### src/rtl/dw_lp_cntr_seq_ctrl.sv
// Load/count/repeat sequencer for dw_lp_cntr_up_df.
// Drives the counter's load, terminal value and enable; reports busy/done.
module dw_lp_cntr_seq_ctrl #(
   parameter int WIDTH = 4,
   parameter int RPT_W = 4
) (
   input  logic             clk,
   input  logic             rst_n,
   input  logic             start,
   input  logic             abort,
   input  logic [WIDTH-1:0] cfg_start_val,
   input  logic [WIDTH-1:0] cfg_term_val,
   input  logic [RPT_W-1:0] cfg_repeat,
   input  logic             cnt_term_count_n,
   output logic             cnt_ld_n,
   output logic [WIDTH-1:0] cnt_ld_count,
   output logic [WIDTH-1:0] cnt_term_val,
   output logic             cnt_enable,
   output logic             busy,
   output logic             done,
   output logic             aborted,
   output logic [RPT_W-1:0] run_idx
);

   typedef enum logic [2:0] {
      IDLE  = 3'd0,
      LOAD  = 3'd1,
      COUNT = 3'd2,
      DONE  = 3'd3,
      ABORT = 3'd4
   } state_t;

   state_t           state_q;
   state_t           state_d;
   logic [WIDTH-1:0] start_q;
   logic [WIDTH-1:0] term_q;
   logic [RPT_W-1:0] rpt_q;
   logic [RPT_W-1:0] idx_q;
   logic [RPT_W-1:0] idx_inc;
   logic [RPT_W:0]   idx_p1;
   logic             accept;
   logic             at_term;
   logic             last_run;

   assign accept   = (state_q == IDLE) && start && !abort;
   assign at_term  = (state_q == COUNT) && !cnt_term_count_n && !abort;
   assign idx_p1   = {1'b0, idx_q} + {{RPT_W{1'b0}}, 1'b1};
   assign last_run = !(idx_p1 < {1'b0, rpt_q});
   // Saturate so a full-scale repeat count never wraps the index.
   assign idx_inc  = (idx_q == {RPT_W{1'b1}}) ? idx_q : idx_p1[RPT_W-1:0];

   always_ff @(posedge clk or negedge rst_n) begin
      if (!rst_n) begin
         state_q <= IDLE;
      end else begin
         state_q <= state_d;
      end
   end

   always_ff @(posedge clk or negedge rst_n) begin
      if (!rst_n) begin
         start_q <= '0;
         term_q  <= '0;
         rpt_q   <= '0;
         idx_q   <= '0;
      end else if (accept) begin
         start_q <= cfg_start_val;
         term_q  <= cfg_term_val;
         rpt_q   <= (cfg_repeat == '0) ? {{(RPT_W-1){1'b0}}, 1'b1}
                                       : cfg_repeat;
         idx_q   <= '0;
      end else if (at_term) begin
         idx_q   <= idx_inc;
      end
   end

   always_comb begin
      state_d = state_q;
      unique case (state_q)
         IDLE: begin
            if (accept) state_d = LOAD;
         end
         LOAD: begin
            state_d = abort ? ABORT : COUNT;
         end
         COUNT: begin
            if (abort) begin
               state_d = ABORT;
            end else if (!cnt_term_count_n) begin
               state_d = last_run ? DONE : LOAD;
            end
         end
         DONE: begin
            state_d = abort ? ABORT : IDLE;
         end
         ABORT: begin
            state_d = IDLE;
         end
         default: begin
            state_d = IDLE;
         end
      endcase
   end

   // Enable is gated by the live flag so the counter stops on terminal.
   assign cnt_enable   = (state_q == COUNT) && cnt_term_count_n && !abort;
   assign cnt_ld_n     = (state_q != LOAD);
   assign cnt_ld_count = start_q;
   assign cnt_term_val = term_q;
   assign busy         = (state_q != IDLE);
   assign done         = (state_q == DONE);
   assign aborted      = (state_q == ABORT);
   assign run_idx      = idx_q;

endmodule
### config.mk
export PLATFORM = asap7
export DESIGN_NAME = dw_lp_cntr_seq_ctrl
export DESIGN_NICKNAME = d
export VERILOG_FILES = /design/src/rtl/dw_lp_cntr_seq_ctrl.sv
export SDC_FILE = /design/constraint.sdc
export NUM_CORES = 1
export LEC_CHECK = 0
export BUFFER_PORTS_ARGS = -buffer_cell BUFx4_ASAP7_75t_R
export CAP_MARGIN = 15
export CORE_MARGIN = 0.5
export CORE_UTILIZATION = 25
export CORNER = WC
export CTS_BUF_LIST = BUFx4_ASAP7_75t_R BUFx8_ASAP7_75t_R
export CTS_CLUSTER_DIAMETER = 25
export DETAILED_ROUTE_END_ITERATION = 10
export PLACE_DENSITY_LB_ADDON = 0.2
export RECOVER_POWER = 50
export SYNTH_ARGS = -nofsm -noshare
export SYNTH_HDL_FRONTEND = slang
export SYNTH_SLANG_ARGS = --single-unit
### constraint.sdc
# times in ps, capacitances in fF
create_clock -name clk -period 905 [get_ports clk]
set_input_delay 0 -clock clk [delete_from_list [all_inputs] [get_ports clk]]
set_output_delay 0 -clock clk [all_outputs]
set_load 5 [all_outputs]
==> impl_metrics.tcl, run 1 <==
set metrics [dict create \
    grt_first_pass_wirelength_um 526 \
    period_share_pct 45.8 \
    synth_cell_types 26 \
    die_width_um 8.82 \
    drtIter0Drc 21 \
    fin_skew_ps 3.73 \
    syn_area_sq_um 15.3 \
    slowest_delay_ps 123 \
    maxCapViolations 0 \
    cts_buffers 3 \
    hold_start "cnt_term_count_n" \
    setup_viol 0 \
    clockBufferDepth 2 \
    clock_latency_ps 75 \
    track_usage_pct 5.32 \
    num_antenna_cells 0 \
    viasPerCell 5.22 \
    final_common_cell "BUFx4" \
    port_buffers 33 \
    crit_type "flop to flop" \
    routed_wl_um 309 \
    final_cell_mix "BUFx4 (36), BUFx2 (29), DFFASRHQNx1 (19), TIEHIx1 (19), INVx1 (16)" \
    drc 0 \
    r2r_cells 5 \
    ant_nets 0 \
    cp.required_ps 953 \
    dieArea_sq_um 77.8 \
    hold_path.class "input pin to flop" \
    cts-root-buf "BUFx4" \
    io_pins 34 \
    die_h_um 8.82 \
    slew_headroom_pct 56.9 \
    crit_path_start_kind "flop" \
    grt_start_max_net_pins 20 \
    reg2reg_from "state_q[2]" \
    finalHoldViolCount 0 \
    whs_endpoint "state_q[0]" \
    synth.ff_latch_count 19 \
    hpwl_um 227 \
    worst_slew_pin_slew_ps 138 \
    rsz0062_at_grt "no" \
    cellPowerDensity_nw_per_um2 4760 \
    cp_slowest_cell "DFFASRHQNx1" \
    seq_area_frac_synth_pct 47.1 \
    outcome "complete, no violations" \
    syn_inst 114 \
    path_clk_slew_ps 35 \
    cp_cell_sequence "INVx1 > OR5x1 > OR3x1 > NAND2x1 > AND3x2" \
    num_vias 1280 \
    holdPathStages 3 \
    final_util_pct 38.7 \
    area_growth_pct 48.7 \
    yosysWarnings 1 \
    fin_setup_tns_ps 0 \
    cts_tree "built" \
    place.gp.congestion 0.529 \
    dr.pass1.iters 4 \
    grt_pass1_vias 1280 \
    core-area_sq_um 58.8 \
    initial_core_util_pct 26.0 \
    nets 207 \
    power.leakage_nw 242 \
    drive_gt1_share_pct 46.0 \
    rows 28 \
    h-tree-depth 1 \
    grt_overflow 0 \
    period_minus_slack_ps 415 \
    drv_slew 0 \
    critPathArrivalTime_ps 463 \
    r2r-end "run_idx[2]" \
    irDropWorstVdd_mv 0.971 \
    crit_path_end_kind "flop" \
    post_synth.cell_area_avg_sq_um 0.134 \
    r2r_slack_ps 490 \
    crit_fanout 7 \
    cts_sinks 19 \
    max_freq_mhz 2410 \
    power_mw 0.108 \
    cts_resized 0 \
    wl_per_cell_um 1.26 \
]
area by class of cell:
class	count	area, sq um
fill	310	36.0
clock buffer	3	0.306
clock inverter	1	0.0875
tap	56	1.63
timing repair buffer	62	5.48
tie	19	0.831
multi-input combinational	66	6.33
inverter	19	0.875
sequential	19	7.20
synthesized netlist by cell type:
cell type,number,area share (%)
AND2x2,10,5.7
OR2x2,1,0.57
NOR2x1,5,2.9
NOR3x1,1,1.0
MAJx2,1,0.86
AOI21x1,3,2.3
AND3x2,1,0.67
AND4x2,2,1.5
OA21x2,2,1.3
BUFx3,3,1.7
INVx1,16,4.6
OA211x2,1,0.76
BUFx2,4,1.9
TIEHIx1,1,0.29
BUFx6f,2,1.9
OR3x1,6,3.4
INVx2,3,1.1
AO221x1,1,0.95
NAND2x1,3,1.7
AND3x1,7,4.0
OAI21x1,1,0.76
OR5x1,1,0.76
AO21x1,15,8.6
AO32x1,2,1.5
OR4x1,3,2.0
DFFASRHQNx1,19,47
routing by layer:
metal / vias to the layer above / GRT usage, % / wire [um]
M1: 504 / - / -
M4: 23 / 1.71 / 29
M7: - / 0 / 0
M3: 90 / 10.3 / 145
M6: 0 / 0 / 0
M2: 663 / 12.0 / 123
M5: 0 / 2.01 / 12
repair_timing:
item,CTS,global route
hold buffers,29,0
setup buffers,0,0
hold endpoints to repair,33,0
critical path: cells and delay by family, from the launching register on:
kind          cells  cell delay, ps
buf+inv           1              38
simple gates      4             226
flops             1             123
report_power, final:
part           switching (mW)  leakage, nW  internal, mW
clock network         0.00661         6.36       0.00514
logic                  0.0289          194        0.0303
registers             0.00818         41.6        0.0289
total                  0.0437          242        0.0643
worst max path at each step:
stage,from,endpoint,slack [ps],depth (start not counted)
final,state_q[2],run_idx[2],490,5
after global routing,state_q[0],run_idx[2],486,5
after CTS,state_q[2],run_idx[2],494,5
after detailed placement,state_q[2],run_idx[2],497,5
after global placement,state_q[0],run_idx[2],505,5
after floorplan,state_q[0],run_idx[2],519,6
through the flow:
stage / hold slack [ps] / worst slack (ps) / std cells / cell area (sq um)
floorplan: -28.2 / 519 / 132 / 16.1
global placement: 18.2 / 505 / 212 / 20.2
CTS: 3.55 / 494 / 245 / 22.7
global route: 7.60 / 486 / 245 / 22.7
finish: 6.92 / 490 / 245 / 22.7
detailed placement: 18.1 / 497 / 212 / 20.2
sequential cells by signal (all words and copies together), names as in the netlist:
name and flops:
cnt_ld_count 4, cnt_term_val 4, rpt_q 4, run_idx 4, state_q 3
cells by family after synthesis:
| family | after synthesis | synth area share [%] |
|---|---|---|
| adder cells (fa/ha/maj) | 1 | 0.858 |
| buffers and inverters | 28 | 11.2 |
| AO/OA/AOI/OAI | 25 | 16.2 |
| flip-flops | 19 | 47.1 |
| other | 1 | 0.286 |
| AND/OR/NAND/NOR | 40 | 24.3 |
No activity file was read; power rests on OpenSTA's default activity.
==> inputs of run 2 (changes only) <==
==> constraint.sdc (replaced) <==
# times in ps, capacitances in fF
create_clock -name clk -period 410 [get_ports clk]
set_input_delay 0 -clock clk [delete_from_list [all_inputs] [get_ports clk]]
set_output_delay 0 -clock clk [all_outputs]
set_load 5 [all_outputs]
==> impl_metrics.tcl, run 2 (same netlist as run 1, synthesis figures left out) <==
set metrics [dict create \
    outcome "complete, no violations" \
    crit_path_end_kind "primary output" \
    drv_slew 0 \
    crit_fanout 6 \
    cp_slowest_cell "DFFASRHQNx1" \
    grt_first_pass_wirelength_um 538 \
    drive_gt1_share_pct 47.7 \
    setup_viol 0 \
    reg2reg_from "state_q[1]" \
    h-tree-depth 1 \
    cts_buffers 3 \
    hpwl_um 230 \
    cp.required_ps 410 \
    power_mw 0.241 \
    clockBufferDepth 2 \
    initial_core_util_pct 26.0 \
    cts_sinks 19 \
    drtIter0Drc 6 \
    cellPowerDensity_nw_per_um2 10400 \
    cp_cell_sequence "INVx1 > AND4x2 > AND2x2 > BUFx4" \
    final_util_pct 39.4 \
    io_pins 34 \
    place.gp.congestion 0.498 \
    num_antenna_cells 0 \
    track_usage_pct 5.44 \
    irDropWorstVdd_mv 1.88 \
    place_area_sq_um 20.7 \
    slew_headroom_pct 58.9 \
    max_freq_mhz 2670 \
    hold_path.class "input pin to async pin" \
    grt_pass1_vias 1307 \
    routed_wl_um 312 \
    cts_setup_buffers 0 \
    r2r_slack_ps 43 \
    cts_tree "built" \
    dieArea_sq_um 77.8 \
    dr.pass1.iters 3 \
    viasPerCell 5.07 \
    fin_skew_ps 3.49 \
    path_clk_slew_ps 33 \
    num_vias 1272 \
    period_share_pct 91.4 \
    maxCapViolations 0 \
    period_minus_slack_ps 375 \
    wl_per_cell_um 1.24 \
    nFillCells 297 \
    fin_setup_tns_ps 0 \
    crit_path_start_kind "flop" \
    rsz0062_at_grt "no" \
    port_buffers 33 \
    design_area_sq_um 23.2 \
    whs_ps 12.7 \
    area_growth_pct 51.4 \
    r2r_cells 4 \
    die_h_um 8.82 \
    final_common_cell "BUFx4" \
    slowest_delay_ps 124 \
    crit_type "flop to primary output" \
    grt_start_max_net_pins 20 \
    nets 213 \
    r2r-end "cnt_ld_count[1]" \
    rows 28 \
    ant_nets 0 \
    worst_slew_pin_slew_ps 132 \
    power.leakage_nw 249 \
    finalHoldViolCount 0 \
    die_width_um 8.82 \
    grt_overflow 0 \
    critPathArrivalTime_ps 375 \
    final_cell_mix "BUFx4 (36), BUFx2 (35), DFFASRHQNx1 (19), TIEHIx1 (19), INVx1 (16)" \
    drc 0 \
    cts-root-buf "BUFx4" \
    core-area_sq_um 58.8 \
    clock_latency_ps 74 \
]
-- run 2: cell types whose count changed in the layout (fill, tap and decap cells not counted) --
cell   previous run  this run
BUFx2            29        35
INVx4             1         0
INVx2             3         4
-- run 2: timing repair --
item,CTS,global route
gates resized for setup,0,0
hold buffers,29,0
hold endpoints to repair,33,0
-- run 2: routing by layer --
layer / vias to the layer above / GRT usage, % / wire length (um)
M3: 57 / 10.4 / 148
M1: 516 / - / -
M7: - / 0 / 0
M2: 675 / 12.0 / 125
M6: 0 / 0 / 0
M4: 24 / 2.08 / 23
M5: 0 / 2.17 / 14
-- run 2: final cells by class --
cell class	instances	area [sq um]	share of cell area (%)
tap	56	1.63	7.05
timing repair buffer	68	5.92	25.6
tie	19	0.831	3.59
clock buffer	3	0.306	1.32
sequential	19	7.20	31.1
multi-input combinational	66	6.33	27.3
clock inverter	1	0.0583	0.252
inverter	19	0.875	3.78
-- run 2: worst max path at each step --
stage,startpoint,endpoint,slack [ps],depth (start not counted)
5_1_grt,state_q[1],cnt_enable,26,4
3_3_place_gp,state_q[1],cnt_term_val[3],50,4
4_1_cts,state_q[1],cnt_enable,36,4
6_report,state_q[1],cnt_enable,35,4
2_1_floorplan,state_q[0],run_idx[2],24,6
3_5_place_dp,state_q[1],cnt_term_val[2],42,4
-- run 2: through the flow --
stage                     cells  worst slack, ps
after floorplan             132             23.6
after global placement      218             49.7
after detailed placement    218             42.4
after CTS                   251             36.3
after global routing        251             26.0
final                       251             35.2
-- run 2: worst max-delay path, delay by kind of cell, from the launching register on --
kind / cells / cell delay (ps)
AND/OR/NAND/NOR: 2 / 91
buffers and inverters: 2 / 86
flip-flops: 1 / 124
-- run 2: where the power goes --
part / internal (mW) / leakage, nW / switching, mW
combinational: 0.0695 / 202 / 0.0691
clock: 0.0109 / 5.66 / 0.0137
sequential: 0.0639 / 41.6 / 0.0136
total: 0.144 / 249 / 0.0963
==> inputs of run 3 (changes only) <==
--- a/config.mk
+++ b/config.mk
@@ -7,14 +7,17 @@
 export LEC_CHECK = 0
 export BUFFER_PORTS_ARGS = -buffer_cell BUFx4_ASAP7_75t_R
 export CAP_MARGIN = 15
+export CELL_PAD_IN_SITES_DETAIL_PLACEMENT = 1
+export CELL_PAD_IN_SITES_GLOBAL_PLACEMENT = 1
 export CORE_MARGIN = 0.5
 export CORE_UTILIZATION = 25
 export CORNER = WC
 export CTS_BUF_LIST = BUFx4_ASAP7_75t_R BUFx8_ASAP7_75t_R
 export CTS_CLUSTER_DIAMETER = 25
 export DETAILED_ROUTE_END_ITERATION = 10
-export PLACE_DENSITY_LB_ADDON = 0.2
+export PLACE_DENSITY = 0.66
 export RECOVER_POWER = 50
 export SYNTH_ARGS = -nofsm -noshare
 export SYNTH_HDL_FRONTEND = slang
 export SYNTH_SLANG_ARGS = --single-unit
+export TNS_END_PERCENT = 100
==> impl_metrics.tcl, run 3 (same netlist as run 1, synthesis figures left out) <==
set metrics [dict create \
    period_share_pct 90.4 \
    clkPwrFrac_pct 10.9 \
    io_pins 34 \
    core-area_sq_um 58.8 \
    use_m2_pct 11.3 \
    rsz0062_at_grt "no" \
    use_m3_pct 12.1 \
    drv_slew 0 \
    cellPowerDensity_nw_per_um2 10500 \
    p_seq_share_pct 31.7 \
    grt_start_max_net_pins 20 \
    cp.required_ps 410 \
    outcome "complete, no violations" \
    num_vias 1279 \
    pre_cts_ws_ps 39.2 \
    fin_ws_ps 39.2 \
    cp_cell_sequence "INVx1 > AND4x2 > AND2x2 > BUFx4" \
    power.leakage_nw 250 \
    clock_latency_ps 73 \
    dieArea_sq_um 77.8 \
    clockBufferDepth 2 \
    cts-root-buf "BUFx4" \
    wl_per_cell_um 1.29 \
    finalHoldViolCount 0 \
    fin_skew_ps 4.27 \
    crit_fanout 6 \
    path_clk_slew_ps 32 \
    cts_tree "built" \
    port_buffers 33 \
    grt_overflow 0 \
    crit_path_end_kind "primary output" \
    track_usage_pct 5.54 \
    setup_viol 0 \
    grt_first_pass_wirelength_um 558 \
    hpwl_um 237 \
    grt_pass1_vias 1337 \
    rows 28 \
    dr.pass1.iters 4 \
    intPower_mw 0.147 \
    area_growth_pct 51.7 \
    switching_share_pct 39.3 \
    h-tree-depth 1 \
    final_common_cell "BUFx4" \
    cts_setup_buffers 0 \
    cp_slowest_cell "DFFASRHQNx1" \
    place.gp.congestion 0.538 \
    irDropWorstVdd_mv 1.68 \
    num_antenna_cells 0 \
    initial_core_util_pct 26.0 \
    hold_path.class "input pin to flop" \
    crit_type "flop to primary output" \
    seq_area_sq_um 7.20 \
    cts_sinks 19 \
    multiInputGateArea_sq_um 6.33 \
    final_cell_mix "BUFx4 (37), BUFx2 (35), DFFASRHQNx1 (19), TIEHIx1 (19), INVx1 (16)" \
    maxCapViolations 0 \
    die_width_um 8.82 \
    nets 213 \
    period_minus_slack_ps 371 \
    final_util_pct 39.5 \
    routed_wl_um 325 \
    ant_nets 0 \
    max_freq_mhz 2700 \
    crit_path_start_kind "flop" \
    worst_slew_pin_slew_ps 134 \
    grt.busiest_layer "M3" \
    drive_gt1_share_pct 47.7 \
    viasPerCell 5.10 \
    drtIter0Drc 8 \
    critPathArrivalTime_ps 371 \
    slew_headroom_pct 58.2 \
    pwr-share-comb_pct 57.4 \
    nFillCells 385 \
    drc 0 \
    switching_power_mw 0.0955 \
    cts_buffers 3 \
    die_h_um 8.82 \
    slowest_delay_ps 121 \
    fin_setup_tns_ps 0 \
    grt_use_m4_pct 2.03 \
]
run 3: cell count changes in the layout (fill, tap and decap cells not counted):
cell | before | now
INVx2 | 4 | 3
BUFx4 | 36 | 37
run 3: area by class of cell:
type	count	area share (%)
tie cells	19	3.58
clock buffers	4	1.76
well taps	56	7.04
inverters	19	3.77
repair buffers	68	25.5
flip-flops and latches	19	31.0
multi-input cells	66	27.3
run 3: metrics by stage:
step / cell area [sq um] / cells / hold slack, ps / total power [mW]
after floorplan: 16.1 / 132 / -28.2 / 0.181
after global placement: 20.7 / 218 / 18.3 / 0.213
after detailed placement: 20.7 / 218 / 18.1 / 0.214
after CTS: 23.2 / 251 / 14.8 / 0.244
after global routing: 23.2 / 251 / 16.8 / 0.252
final: 23.2 / 251 / 15.9 / 0.243
run 3: repair_timing:
action | 4_1_cts | 5_1_grt
resized for setup | 0 | 0
endpoints found under the hold margin | 33 | 0
hold buffers | 29 | 0
run 3: power by group through the flow:
stage / Sequential, mW / Clock (mW) / Combinational (mW)
finish: 0.0770 / 0.0264 / 0.139
global route: 0.0779 / 0.0280 / 0.146
CTS: 0.0771 / 0.0269 / 0.140
detailed placement: 0.0782 / 0 / 0.136
global placement: 0.0777 / 0 / 0.135
floorplan: 0.0771 / 0 / 0.104
run 3: worst max-delay path, delay by kind of cell (launching register included):
kind	cells	cell delay [ps]
DFF	1	121
buffers and inverters	2	84
and+or+nand+nor	2	92
run 3: final timing paths:
path | end | depth (start not counted) | from | slack, ps
max in group asynchronous | rpt_q[0] | 4 | rst_n | 360
min in group asynchronous | cnt_ld_count[0] | 4 | rst_n | 16
worst min-delay path | state_q[1] | 4 | cnt_term_count_n | 16
worst max-delay path | cnt_enable | 4 | state_q[1] | 39
worst min register to register | rpt_q[0] | 1 | rpt_q[0] | 96
worst max register to register | run_idx[3] | 5 | state_q[0] | 40
run 3: per-layer routing:
metal	vias to the layer above	wire [um]
M1	516	-
M2	694	122
M3	57	166
M4	12	31
M5	0	5
M6	0	0
M7	-	0
